**src/rtl/stitch_pkg.sv**
```systemverilog
// Shared definitions for the two-camera stitch scheduler: default geometry,
// FSM state encoding and a frame-size helper.
package stitch_pkg;

  localparam int DATA_W_DEF = 8;
  localparam int LINE_W_DEF = 4;
  localparam int LINES_DEF  = 2;

  // Pixels captured per camera frame.
  function automatic int frame_px(input int line_w, input int lines);
    return line_w * lines;
  endfunction

  localparam int FRAME_PX = frame_px(LINE_W_DEF, LINES_DEF);

  typedef enum logic [2:0] {
    IDLE = 3'd0,
    CAP0 = 3'd1,
    CAP1 = 3'd2,
    READ = 3'd3,
    DONE = 3'd4
  } state_t;

endpackage

```
**src/rtl/stitch_addr_gen.sv**
```systemverilog
// Combinational read-order address map: index k walks the stitched output
// raster (cam0 line segment, then cam1 line segment) and is translated to
// the buffer location, with cam1 stored in the upper half.
module stitch_addr_gen
  import stitch_pkg::*;
#(
  parameter int LINE_W     = LINE_W_DEF,
  parameter int LINES      = LINES_DEF,
  parameter int FRAME_PX_P = FRAME_PX,
  parameter int ADDR_W     = $clog2(2 * LINE_W * LINES)
) (
  input  logic [ADDR_W-1:0] k,
  output logic [ADDR_W-1:0] addr
);

  logic [ADDR_W-1:0] line_s;
  logic [ADDR_W-1:0] col_s;

  // Split k into stitched line/column and pick the camera half.
  always_comb begin
    line_s = k / ADDR_W'(2 * LINE_W);
    col_s  = k % ADDR_W'(2 * LINE_W);
    if (col_s < ADDR_W'(LINE_W)) begin
      addr = line_s * ADDR_W'(LINE_W) + col_s;
    end else begin
      addr = ADDR_W'(FRAME_PX_P) + line_s * ADDR_W'(LINE_W) + (col_s - ADDR_W'(LINE_W));
    end
  end

endmodule

```
**src/rtl/stitch_scheduler.sv**
```systemverilog
// Frame-buffer sequencer for a two-camera stitcher: captures one cam0 frame
// and one cam1 frame into disjoint buffer halves, then reads them back
// side-by-side to a ready/valid pixel sink.
// Optional feature macro: STITCH_CHECKSUM_EN (16-bit running sum of output
// pixels on the checksum port; tied to zero when undefined).
module stitch_scheduler
  import stitch_pkg::*;
#(
  parameter  int DATA_W = DATA_W_DEF,
  parameter  int LINE_W = LINE_W_DEF,
  parameter  int LINES  = LINES_DEF,
  localparam int ADDR_W = $clog2(2 * LINE_W * LINES)
) (
  input  logic              clk,
  input  logic              erst,
  input  logic              start,
  input  logic              pause,
  output logic [1:0]        cam_enable,
  input  logic [1:0]        cam_valid,
  input  logic [DATA_W-1:0] cam0_data,
  input  logic [DATA_W-1:0] cam1_data,
  output logic              mem_on,
  output logic              mem_rw,
  output logic [ADDR_W-1:0] mem_addr,
  output logic [DATA_W-1:0] mem_wdata,
  input  logic [DATA_W-1:0] mem_rdata,
  output logic              out_valid,
  output logic [DATA_W-1:0] out_data,
  input  logic              out_ready,
  output logic              busy,
  output logic              done,
  output logic [15:0]       checksum
);

  localparam int                CAM_PX    = frame_px(LINE_W, LINES);
  localparam logic [ADDR_W-1:0] PIX_LAST  = ADDR_W'(CAM_PX - 1);
  localparam logic [ADDR_W-1:0] CAM1_BASE = ADDR_W'(CAM_PX);
  localparam logic [ADDR_W-1:0] K_LAST    = ADDR_W'(2 * CAM_PX - 1);

  state_t            state_r;
  state_t            state_nx_s;
  logic [ADDR_W-1:0] pix_r;
  logic [ADDR_W-1:0] k_r;
  logic [ADDR_W-1:0] rd_addr_s;
  logic              rd_pending_r;
  logic              issued_all_r;
  logic              out_valid_r;
  logic [DATA_W-1:0] out_data_r;
  logic              busy_r;
  logic              done_r;
  logic              wr_s;
  logic              rd_s;
  logic              hs_s;
  logic              start_ok_s;

  stitch_addr_gen #(
    .LINE_W     (LINE_W),
    .LINES      (LINES),
    .FRAME_PX_P (CAM_PX),
    .ADDR_W     (ADDR_W)
  ) u_addr_gen (
    .k    (k_r),
    .addr (rd_addr_s)
  );

  assign hs_s       = out_valid_r && out_ready;
  assign start_ok_s = (state_r == IDLE) && start;

  // Next-state and memory/camera strobes; a write or read only happens in
  // the same cycle its qualifying inputs are seen.
  always_comb begin
    state_nx_s = state_r;
    cam_enable = 2'b00;
    wr_s       = 1'b0;
    rd_s       = 1'b0;
    mem_on     = 1'b0;
    mem_rw     = 1'b0;
    mem_addr   = {ADDR_W{1'b0}};
    mem_wdata  = {DATA_W{1'b0}};
    case (state_r)
      IDLE: begin
        if (start) begin
          state_nx_s = CAP0;
        end else begin
          state_nx_s = IDLE;
        end
      end
      CAP0: begin
        if (!pause) begin
          cam_enable = 2'b01;
          if (cam_valid[0]) begin
            wr_s      = 1'b1;
            mem_on    = 1'b1;
            mem_rw    = 1'b1;
            mem_addr  = pix_r;
            mem_wdata = cam0_data;
            if (pix_r == PIX_LAST) begin
              state_nx_s = CAP1;
            end else begin
              state_nx_s = CAP0;
            end
          end else begin
            state_nx_s = CAP0;
          end
        end else begin
          state_nx_s = CAP0;
        end
      end
      CAP1: begin
        if (!pause) begin
          cam_enable = 2'b10;
          if (cam_valid[1]) begin
            wr_s      = 1'b1;
            mem_on    = 1'b1;
            mem_rw    = 1'b1;
            mem_addr  = CAM1_BASE + pix_r;
            mem_wdata = cam1_data;
            if (pix_r == PIX_LAST) begin
              state_nx_s = READ;
            end else begin
              state_nx_s = CAP1;
            end
          end else begin
            state_nx_s = CAP1;
          end
        end else begin
          state_nx_s = CAP1;
        end
      end
      READ: begin
        // One read in flight at most; the output register must be empty.
        if (!rd_pending_r && !out_valid_r && !pause && !issued_all_r) begin
          rd_s     = 1'b1;
          mem_on   = 1'b1;
          mem_addr = rd_addr_s;
        end else begin
          rd_s = 1'b0;
        end
        if (hs_s && issued_all_r) begin
          state_nx_s = DONE;
        end else begin
          state_nx_s = READ;
        end
      end
      DONE: begin
        state_nx_s = IDLE;
      end
      default: begin
        state_nx_s = IDLE;
      end
    endcase
  end

  // FSM state register.
  always_ff @(posedge clk or negedge erst) begin
    if (!erst) begin
      state_r <= IDLE;
    end else begin
      state_r <= state_nx_s;
    end
  end

  // Capture pixel counter, shared by both camera phases.
  always_ff @(posedge clk or negedge erst) begin
    if (!erst) begin
      pix_r <= {ADDR_W{1'b0}};
    end else if (start_ok_s) begin
      pix_r <= {ADDR_W{1'b0}};
    end else if (wr_s) begin
      if (pix_r == PIX_LAST) begin
        pix_r <= {ADDR_W{1'b0}};
      end else begin
        pix_r <= pix_r + ADDR_W'(1);
      end
    end else begin
      pix_r <= pix_r;
    end
  end

  // Read index and in-flight tracking.
  always_ff @(posedge clk or negedge erst) begin
    if (!erst) begin
      k_r          <= {ADDR_W{1'b0}};
      issued_all_r <= 1'b0;
      rd_pending_r <= 1'b0;
    end else begin
      rd_pending_r <= rd_s;
      if (start_ok_s) begin
        k_r          <= {ADDR_W{1'b0}};
        issued_all_r <= 1'b0;
      end else if (rd_s) begin
        k_r <= k_r + ADDR_W'(1);
        if (k_r == K_LAST) begin
          issued_all_r <= 1'b1;
        end else begin
          issued_all_r <= issued_all_r;
        end
      end else begin
        k_r          <= k_r;
        issued_all_r <= issued_all_r;
      end
    end
  end

  // Output register: load returning read data, hold until the sink takes it.
  always_ff @(posedge clk or negedge erst) begin
    if (!erst) begin
      out_valid_r <= 1'b0;
      out_data_r  <= {DATA_W{1'b0}};
    end else if (rd_pending_r) begin
      out_valid_r <= 1'b1;
      out_data_r  <= mem_rdata;
    end else if (hs_s) begin
      out_valid_r <= 1'b0;
    end else begin
      out_valid_r <= out_valid_r;
    end
  end

  // Status flags registered from the next state so they align with it.
  always_ff @(posedge clk or negedge erst) begin
    if (!erst) begin
      busy_r <= 1'b0;
      done_r <= 1'b0;
    end else begin
      busy_r <= (state_nx_s != IDLE);
      done_r <= (state_nx_s == DONE);
    end
  end

`ifdef STITCH_CHECKSUM_EN
  logic [15:0] checksum_r;

  // Running modular sum of accepted output pixels, restarted by each run.
  always_ff @(posedge clk or negedge erst) begin
    if (!erst) begin
      checksum_r <= 16'h0000;
    end else if (start_ok_s) begin
      checksum_r <= 16'h0000;
    end else if (hs_s) begin
      checksum_r <= checksum_r + 16'(out_data_r);
    end else begin
      checksum_r <= checksum_r;
    end
  end

  assign checksum = checksum_r;
`else
  assign checksum = 16'h0000;
`endif

  assign out_valid = out_valid_r;
  assign out_data  = out_data_r;
  assign busy      = busy_r;
  assign done      = done_r;

endmodule

```
**config.mk**
```make
export PLATFORM = ihp-sg13g2
export DESIGN_NAME = stitch_scheduler
export DESIGN_NICKNAME = d
export VERILOG_FILES = /design/src/rtl/stitch_pkg.sv /design/src/rtl/stitch_addr_gen.sv /design/src/rtl/stitch_scheduler.sv
export SDC_FILE = /design/constraint.sdc
export NUM_CORES = 1
export LEC_CHECK = 0
export ABC_AREA = 1
export BUFFER_PORTS_ARGS = -buffer_cell sg13g2_buf_2
export CORE_UTILIZATION = 51
export CTS_BUF_LIST = sg13g2_buf_16
export DETAILED_ROUTE_END_ITERATION = 7
export PLACE_DENSITY = 0.87
export SYNTH_ARGS = -nofsm -noshare
export SYNTH_HDL_FRONTEND = slang
export SYNTH_SLANG_ARGS = --single-unit
export TNS_END_PERCENT = 100
```
**constraint.sdc**
```tcl
create_clock -name clk -period 1.6 [get_ports clk]
set_clock_uncertainty 0.2 [all_clocks]
set_input_delay 0.08 -clock clk [delete_from_list [all_inputs] [get_ports clk]]
set_output_delay 0.08 -clock clk [all_outputs]
set_load 0.02 [all_outputs]
```
# Yosys cells after proc, flatten, opt, wreduce, memory -nomap -nowiden
# Cells that the tools add are included.
# W data, S select, Z words.
# word_totals
elab_cells,82
register_bits,24
# classes
n_lt_le_gt_ge,1
n_eq_ne,6
addsub,7
muxes,42
reduce_logical,17
# op_table
cell,count
$mux W4,11
$mux W8,4
$pmux W8 S2,1
$mux W3,5
$mux W1,14
$pmux W3 S4,1
$pmux W4 S3,1
$add A4 B1 Y4 const B,2
$reduce_bool A2 Y1,4
$eq A3 B2 Y1 const B,2
$logic_and A1 B1 Y1,6
$add A3 B3 Y4,1
$add A4 B3 Y4 const A,1
$add A4 B4 Y4,1
$add A4 B4 Y4 const A,1
$eq A4 B3 Y1 const B,1
$eq A4 B4 Y1 const B,1
$logic_not A1 Y1,4
$mux W2,2
$pmux W2 S2,1
$sub A3 B3 Y4 const B,1
$eq A3 B1 Y1 const B,1
$eq A3 B3 Y1 const B,1
$logic_not A3 Y1,1
other kinds (5),5

# Longest topological paths before layout
# Gate-level depths: netlist (run 1).
# depth
ltp_word,8
mapped_depth,7
mapped_depth_nobuf,7

# By module
# A second synthesis (run 1) with hierarchy kept.
# hier_totals
hier_cells,181
area_unflattened_um2,2527.5
# modules_own_cells
mod,cells_per_inst,instances,seq_area_each_um2,area_per_inst_um2
stitch_scheduler,177,1,1126.7,2498.4
stitch_addr_gen,4,1,0.0,29.0

# Worst setup path before layout (run 1)
# OpenSTA, ideal clock, no wires.
# synth_timing
path_kind,reg-to-output
startpoint,reg state_r[2]
endpoint,out mem_addr[0]
setup_slack_ns,0.425
n_path_buf,1
stages_incl_launch_ff,7
arrival_ns,0.895
path_cell_list,dfrbpq_1 nor3_2 nand3_1 buf_2 nand2_2 inv_1 o21ai_1
# synth_via
elab_chain_len,2
elab_cells_between_ends,4
cone_classes,eq/ne: 3; mux: 1
# synth_rtl
item,line_no,text
from (decl),stitch_scheduler.sv:40,state_t state_r;
from (signal assigned),stitch_scheduler.sv:159,state_r <= state_nx_s;
$eq A3 B2 Y1 or $eq A3 B1 Y1 (tied branches),stitch_scheduler.sv:80,case (state_r)
$pmux W4 S3 (*),stitch_scheduler.sv:80,
to (decl),stitch_scheduler.sv:24,"output logic [ADDR_W-1:0] mem_addr,"
# Every way passes the cells marked *; elsewhere a longest branch is shown, timed or not.

# Worst setup path in the final report (run 1)
# layout_timing
startpoint,reg state_r[0]
endpoint,out mem_wdata[6]
# layout_via
elab_chain_len,2
elab_cells_between_ends,3
cone_classes,eq/ne: 2; mux: 1
# layout_rtl
item,line_no,text
$eq A3 B2 Y1 or $eq A3 B1 Y1 (tied branches),stitch_scheduler.sv:80,
$pmux W8 S2 (*),stitch_scheduler.sv:80,
to (decl),stitch_scheduler.sv:25,"output logic [DATA_W-1:0] mem_wdata,"
# Marks and branches as above.

==> results of run 1 <==
-- registers in the layout, summed over array words and instances, names as in the netlist --
register	count
issued_all_r	1
pix_r	4
busy	1
k_r	4
rd_pending_r	1
out_valid	1
out_data	8
state_r	3
-- stage by stage --
step,total power [mW],hold WS (ns)
after floorplan,1.463,-0.04295
after global placement,1.636,0.02799
after detailed placement,1.651,0.03226
after CTS,2.303,0.01151
after global routing,2.400,0.05086
final,2.307,0.02198
-- synthesized netlist by cell type --
library cell / instances / area share [%]
nand2_2: 3 / 1.3
nor2_1: 9 / 2.7
inv_2: 4 / 1.2
buf_4: 2 / 1.2
tielo: 1 / 0.30
dfrbpq_1: 23 / 46
nor3_2: 3 / 2.0
nand4_1: 5 / 2.2
buf_16: 1 / 1.8
o21ai_1: 11 / 4.1
nand3_1: 13 / 4.8
nand2_1: 34 / 10
buf_1: 17 / 5.0
inv_4: 1 / 0.44
nor2_2: 2 / 0.89
mux2_2: 8 / 6.5
nor2b_1: 1 / 0.37
inv_1: 22 / 4.9
nor3_1: 3 / 1.1
buf_2: 1 / 0.37
a21oi_1: 8 / 3.0
-- cell type report --
class / instances / area [µm²]
Multi-Input combinational cell: 100 / 956.2
Fill cell: 190 / 1110
Inverter: 27 / 159.7
Clock buffer: 5 / 226.8
Sequential cell: 23 / 1127
Clock inverter: 1 / 5.443
Tie cell: 16 / 116.1
Timing Repair Buffer: 75 / 740.3
-- per-layer routing --
layer,GRT usage (%),vias up
Metal1,-,683
Metal2,20.54,569
Metal3,10.42,20
Metal4,0,0
Metal5,0,-
-- placed cells by master (no fill, tap or decap) --
cell type,n
tielo,16
inv_1,23
nor2b_1,1
dlygate4sd3_1,10
inv_2,4
nand2_2,3
nor2_1,9
nand2_1,34
o21ai_1,11
buf_1,7
buf_16,5
inv_4,1
a21oi_1,8
nand3_1,13
nor3_2,3
mux2_2,8
dfrbpq_1,23
nand4_1,5
nor2_2,2
buf_2,58
nor3_1,3
-- where the power goes --
| part | switching [mW] | total (mW) | internal [mW] |
|---|---|---|---|
| combinational | 0.321 | 0.582 | 0.260 |
| sequential | 0.0800 | 1.10 | 1.02 |
| clock | 0.173 | 0.630 | 0.456 |
| total | 0.574 | 2.31 | 1.73 |
-- what timing repair did --
| action | 4_1_cts | 5_1_grt |
|---|---|---|
| hold endpoints to repair | 16 | 0 |
| setup buffers | 0 | 0 |
| hold buffers | 10 | 0 |
| gates resized for setup | 0 | 0 |
-- logic make-up after synthesis --
logic type,synth area share (%)
flops,45.86
buf+inv,14.92
mux,6.499
simple gates,25.41
compound gates,7.016
other cells,0.2954
-- final timing paths --
| check | startpoint | to |
|---|---|---|
| max in group asynchronous | erst | k_r[3] |
| worst min register to register | k_r[3] | k_r[3] |
| worst min-delay path | start | issued_all_r |
| min in group asynchronous | erst | k_r[0] |
| worst max register to register | state_r[0] | pix_r[2] |
| worst max-delay path | state_r[0] | mem_wdata[6] |
-- worst min-delay path, delay by kind of cell --
family | cells | cell delay, ns
and+or+nand+nor | 2 | 0.11
AOI/OAI and AO/OA | 1 | 0.05
buffers and inverters | 1 | 0.06
==> impl_metrics.csv, run 1 <==
group,metric,value,unit
outcome,status,"complete, no violations",
job,cap_violations,0,
cells_and_area,final_nets,279,
worst_setup_path,cp_data_arrival_time,1.20,ns
die,dieArea,10900,µm²
pwr,ir_drop,2457,µV
yosys,syn_avg_cell_area,14.28,µm²
cts,cts.sinks,23,
cts,clock_latency,0.13,ns
cts,clockRootBuffer,"buf_16",
cells_and_area,post-route-util,75.00,%
die,initial_utilization,55.31,%
die,taps,0,
pwr,p_per_area,692.6,nW/µm²
sta,worstMarginPinSlew,0.4700,ns
global_routing,track_usage,7.413,%
worst_setup_path,cp_common_cell,"inv_2",
worst_setup_path,critical_path_class,"reg -> out",
yosys,yosys_register_bits,23,
drt,wl,5762,µm
drt,wire_per_inst,23.33,µm
die,die_h,104.4,µm
cells_and_area,drive_gt1_share,34.01,%
sta,fin_ws,0.1242,ns
die,die_w,104.4,µm
sta,fmax,677.6,MHz
yosys,syn_inst,172,
cts,tritoncts,"built",
cells_and_area,area_growth,35.60,%
yosys,yosys.cell_types.count,21,
sta,drv_fanout,0,
cts,htreeDepth,2,
worst_setup_path,crit_path_max_incr_delay,0.24,ns
drt,vias,1272,
cts,clkTransAtPathRegs,0.02,ns
placed_design,dp_hpwl,4265,µm
cells_and_area,postLayoutCellArea,3331,µm²
cells_and_area,n_antenna_cell,0,
cts,cts_made_buffers,5,
drt,dr.first_iter.drc_count,63,
yosys,syn-cell-area,2457,µm²
global_routing,grt_max_degree,9,
worst_setup_path,cp-start-kind,"register",
drt,top_layer,"Metal4",
drt,vias_per_cell,5.150,
drt,drc,0,
sta,finalCritPeriodShare,92.24,%
drt,wl_metal3,2263,µm
die,pin_count,74,
worst_setup_path,crit_chain,"inv_2, nor3_2, nand2_2, inv_2, buf_1, nand2_1, o21ai_1, buf_2",
placed_design,gp_congestion,0.5118,
sta,grt_setup_unrepaired,"no",
drt,wl_metal2,3400,µm
sta,setup_tns,0,ns
drt,wl_metal4,98,µm
worst_setup_path,slowest_stage,"dfrbpq_1",
placed_design,dpl-instance-area,2936,µm²
global_routing,grt_overflow_total,0,
yosys,synth_sequential_area_ratio,45.86,%
die,fp.coreArea,4442,µm²
placed_design,numPortBuffers,57,
cells_and_area,fin_cells,247,
worst_setup_path,endpoint_kind,"primary output",
drt,dr.pass1.iters,4,
worst_setup_path,cp_num_buf_inv,4,
sta,hold_viol,0,
yosys,yosysWarnings,1,
placed_design,dp_cells,231,
global_routing,antenna_found_initial,0,
sta,period_minus_slack,1.476,ns
worst_setup_path,required,1.32,ns
die,fp-row-count,17,
worst_setup_path,cp_max_fo,7,
drt,ant_nets,0,
placed_design,pre_cts_ws,0.2952,ns
cts,cts_buffer_depth,2,
worst_setup_path,critPathTopFamily,"buffers and inverters",
global_routing,grt_pass1_wl,8683,µm
pwr,p_leak,98.40,nW
hold_path,holdPathStages,4,
global_routing,grt_pass1_vias,1304,
sta,setup_viol,0,
hold_path,hold_path.class,"in -> reg",
sta,maxSlewHeadroom,81.25,%
worst_setup_path,r2r_cells,6,
worst_setup_path,cp.depth,8,
worst_setup_path,reg2reg_setup_slack,0.29,ns
sta,drv_slew,0,
Power figures use the tool's default switching activity.
==> run 2: changes to the inputs <==
- CORE_UTILIZATION: 51 -> 45
- PLACE_DENSITY: 0.87 -> 0.78
==> impl_metrics.csv, run 2 (same netlist as run 1, synthesis figures left out) <==
group,metric,value,unit
worst_setup_path,required,1.32,ns
cts,cts_buffer_depth,2,
sta,fin_ws,0.1545,ns
cells_and_area,final_cell_mix,"buf_2 (57), nand2_1 (34), inv_1 (23), dfrbpq_1 (23), tielo (16)",
drt,dr.first_iter.drc_count,60,
drt,drc,0,
cts,tritoncts,"built",
die,fp-row-count,19,
sta,setup_viol,0,
worst_setup_path,cp_data_arrival_time,1.17,ns
placed_design,numPortBuffers,57,
cts,postCtsResizedCells,0,
cts,clock_latency,0.13,ns
job,cap_violations,0,
sta,hold_viol,0,
sta,period_minus_slack,1.446,ns
global_routing,grt_pass1_wl,8200,µm
sta,finalCritPeriodShare,90.35,%
die,fp.coreArea,5274,µm²
worst_setup_path,cp-start-kind,"register",
cts,hold_buffers,10,
cells_and_area,layout_commonest_cell,"buf_2",
sta,worstMarginPinSlew,0.2517,ns
pwr,ir_drop,4686,µV
die,die_w,108.9,µm
die,die_h,108.9,µm
cts,postCtsSetupRepairBufs,0,
cts,clockRootBuffer,"buf_16",
global_routing,grt_max_degree,9,
drt,dr.pass1.iters,4,
cells_and_area,final_nets,282,
die,initial_utilization,46.58,%
drt,vias_per_cell,4.924,
die,pin_count,74,
cells_and_area,post-route-util,63.54,%
drt,wire_per_inst,21.40,µm
sta,fmax,691.8,MHz
sta,drv_slew,0,
global_routing,grt_overflow_total,0,
sta,drv_fanout,0,
worst_setup_path,critical_path_class,"reg -> out",
sta,setup_tns,0,ns
sta,maxSlewHeadroom,89.96,%
cells_and_area,largest_register_ffs,8,
worst_setup_path,endpoint_kind,"primary output",
placed_design,gp_congestion,0.5289,
worst_setup_path,cp_max_fo,8,
placed_design,dp_hpwl,4213,µm
outcome,status,"complete, no violations",
cells_and_area,drive_gt1_share,33.20,%
hold_path,hold_path.class,"in -> reg",
global_routing,antenna_found_initial,0,
drt,vias,1231,
drt,wl,5351,µm
global_routing,track_usage,6.235,%
sta,grt_setup_unrepaired,"no",
cts,htreeDepth,2,
pwr,p_per_area,683.7,nW/µm²
cells_and_area,fillers,269,
cts,clkTransAtPathRegs,0.02,ns
global_routing,grt_pass1_vias,1269,
drt,ant_nets,0,
cts,cts.sinks,23,
cells_and_area,fin_cells,250,
cts,cts_made_buffers,5,
pwr,p_leak,146.5,nW
die,dieArea,11860,µm²
placed_design,dp_cells,234,
die,taps,0,
cells_and_area,n_antenna_cell,0,
sta,whs,0.02292,ns
cells_and_area,area_growth,36.41,%
placed_design,pre_cts_ws,0.3008,ns
-- run 2: layout make-up --
class | instances | area [µm²] | area share [%]
clock buffer | 5 | 226.8 | 6.768
clock inverter | 1 | 5.443 | 0.1624
inverter | 27 | 159.7 | 4.764
multi-input combinational | 100 | 956.2 | 28.53
sequential | 23 | 1127 | 33.62
tie | 16 | 116.1 | 3.465
timing repair buffer | 78 | 760.2 | 22.69
-- run 2: per-stage QoR --
| step | cell area [µm²] | total power, mW |
|---|---|---|
| after global placement | 2956 | 1.637 |
| final | 3351 | 2.291 |
| after CTS | 3351 | 2.301 |
| after global routing | 3351 | 2.388 |
| after floorplan | 2566 | 1.463 |
| after detailed placement | 2956 | 1.648 |
-- run 2: critical path, cell delays in order, from the launching register on --
cell	delay, ns
dfrbpq_1	0.23
inv_4	0.05
nor3_2	0.08
nand3_1	0.16
buf_1	0.18
buf_1	0.12
o21ai_1	0.09
buf_2	0.12
-- run 2: layer usage --
layer	wire, µm	GRT usage [%]	vias to the layer above
Metal1	-	-	688
Metal2	3060	16.94	532
Metal3	2212	9.091	11
Metal4	78	0	0
Metal5	0	0	-
-- run 2: worst paths after layout --
kind,from,endpoint,slack [ns],cells past startpoint
min in group asynchronous,erst,k_r[2],0.33,2
setup reg to reg,state_r[1],pix_r[3],0.42,7
setup / recovery,state_r[1],mem_wdata[5],0.15,7
hold reg to reg,k_r[2],k_r[2],0.10,2
max in group asynchronous,erst,out_data[2],0.50,4
hold / removal,start,issued_all_r,0.02,4
-- run 2: where the power goes --
group | total, mW | switching, mW | internal (mW)
clock network | 0.623 | 0.167 | 0.456
logic | 0.577 | 0.315 | 0.263
registers | 1.09 | 0.0753 | 1.02
==> run 3: changes to the inputs <==
- clock period: 1.6 -> 1.5 ns (I/O delays scaled with it)
==> impl_metrics.csv, run 3 (same netlist as run 1, synthesis figures left out) <==
group,metric,value,unit
die,die_h,108.9,µm
pwr,p_per_area,729.0,nW/µm²
placed_design,gp_congestion,0.5298,
cts,cts_made_buffers,5,
drt,wire_per_inst,21.53,µm
die,die_w,108.9,µm
pwr,ir_drop,7571,µV
placed_design,dp_cells,232,
drt,wl_metal3,2354,µm
drt,vias_per_cell,5.060,
cts,clkTransAtPathRegs,0.02,ns
worst_setup_path,required,1.22,ns
pwr,p_leak,145.6,nW
global_routing,antenna_found_initial,0,
sta,drv_slew,0,
drt,dr.first_iter.drc_count,53,
die,initial_utilization,46.58,%
worst_setup_path,crit_chain,"inv_2, nor3_2, nand2_2, inv_2, buf_2, nand2_1, o21ai_1, buf_2",
hold_path,hold_path.class,"in -> reg",
die,fp-row-count,19,
worst_setup_path,endpoint_kind,"primary output",
worst_setup_path,cp_data_arrival_time,1.08,ns
placed_design,numPortBuffers,57,
cells_and_area,drive_gt1_share,33.73,%
sta,maxSlewHeadroom,90.34,%
drt,ant_nets,0,
worst_setup_path,critPathLaunch,"state_r[0]",
global_routing,grt_pass1_vias,1344,
placed_design,dp_hpwl,4269,µm
sta,period_minus_slack,1.360,ns
cts,cts.sinks,23,
sta,hold_viol,0,
global_routing,grt_overflow_total,0,
drt,vias,1260,
cts,clock_latency,0.13,ns
global_routing,grt_pass1_wl,8596,µm
drt,drc,0,
worst_setup_path,critical_path_class,"reg -> out",
sta,setup_viol,0,
sta,fin_ws,0.1401,ns
cts,postCtsSetupRepairBufs,0,
cts,clockRootBuffer,"buf_16",
die,taps,0,
worst_setup_path,reg2reg_setup_slack,0.32,ns
drt,wl_metal4,48,µm
die,fp.coreArea,5274,µm²
cts,cts_buffer_depth,2,
worst_setup_path,cp_num_buf_inv,4,
sta,whs,0.02342,ns
sta,grt_setup_unrepaired,"no",
worst_setup_path,crit_path_max_incr_delay,0.23,ns
outcome,status,"complete, no violations",
worst_setup_path,slowest_stage,"dfrbpq_1",
drt,dr.pass1.iters,4,
drt,wl,5360,µm
die,pin_count,74,
worst_setup_path,reg2reg_to,"busy",
global_routing,grt_max_degree,9,
job,cap_violations,0,
global_routing,track_usage,6.364,%
worst_setup_path,r2r_cells,7,
sta,drv_fanout,0,
worst_setup_path,r2r_start,"state_r[1]",
worst_setup_path,critPathTopFamily,"buffers and inverters",
sta,worstMarginPinSlew,0.2422,ns
cells_and_area,area_growth,36.56,%
worst_setup_path,endpoint,"mem_wdata[5]",
hold_path,holdPathStages,4,
die,dieArea,11860,µm²
cells_and_area,fin_cells,249,
placed_design,pre_cts_ws,0.2431,ns
worst_setup_path,cp-start-kind,"register",
drt,wl_metal2,2957,µm
worst_setup_path,cp.depth,8,
sta,setup_tns,0,ns
cells_and_area,layout_commonest_cell,"buf_2",
sta,fmax,735.4,MHz
cells_and_area,post-route-util,63.61,%
cells_and_area,n_antenna_cell,0,
worst_setup_path,cp_max_fo,8,
cells_and_area,final_nets,281,
cts,htreeDepth,2,
cells_and_area,largest_register_ffs,8,
cts,tritoncts,"built",
sta,finalCritPeriodShare,90.66,%
cells_and_area,final_cell_mix,"buf_2 (58), nand2_1 (34), inv_1 (23), dfrbpq_1 (23), tielo (16)",
[run 3: cell type report]
cell class / instances / area, µm²
Tie cell: 16 / 116.1
Multi-Input combinational cell: 100 / 956.2
Clock buffer: 5 / 226.8
Inverter: 27 / 159.7
Fill cell: 277 / 1920
Sequential cell: 23 / 1127
Clock inverter: 1 / 5.443
Timing Repair Buffer: 77 / 763.9
[run 3: stage by stage]
stage / total power, mW / cell area [µm²]
after floorplan: 1.560 / 2566
after global placement: 1.745 / 2941
after detailed placement: 1.757 / 2941
after CTS: 2.451 / 3353
after global routing: 2.555 / 3355
final: 2.446 / 3355
[run 3: tightest hold or removal path, cell delays in order]
cell and delay, ns:
buf_2 0.08, nor2_1 0.05, nand2_2 0.04, nor2_2 0.06
[run 3: how the worst min path moves through the flow]
stage	startpoint	to	slack [ns]
2_1_floorplan	out_ready	out_valid	-0.05
3_3_place_gp	out_ready	out_valid	0.03
3_5_place_dp	out_ready	out_valid	0.03
4_1_cts	pause	rd_pending_r	0.02
5_1_grt	pause	rd_pending_r	0.06
6_report	pause	rd_pending_r	0.02
[run 3: timing repair]
| action | in CTS | in global routing |
|---|---|---|
| endpoints found under the hold margin | 14 | 0 |
| resized for setup | 0 | 1 |
| endpoints found under the setup margin | 0 | 8 |
| hold buffers | 11 | 0 |
[run 3: power by group]
part,internal (mW),switching (mW),total (mW)
clock network,0.487,0.180,0.667
registers,1.08,0.0764,1.16
logic,0.282,0.337,0.619
total,1.85,0.594,2.45
[run 3: layer usage]
layer / GRT usage (%) / vias to the layer above / share of wire [%]
Metal3: 9.834 / 9 / 44
Metal1: - / 693 / -
Metal4: 0.1617 / 0 / 0.90
Metal2: 16.37 / 558 / 55
Metal5: 0 / - / 0
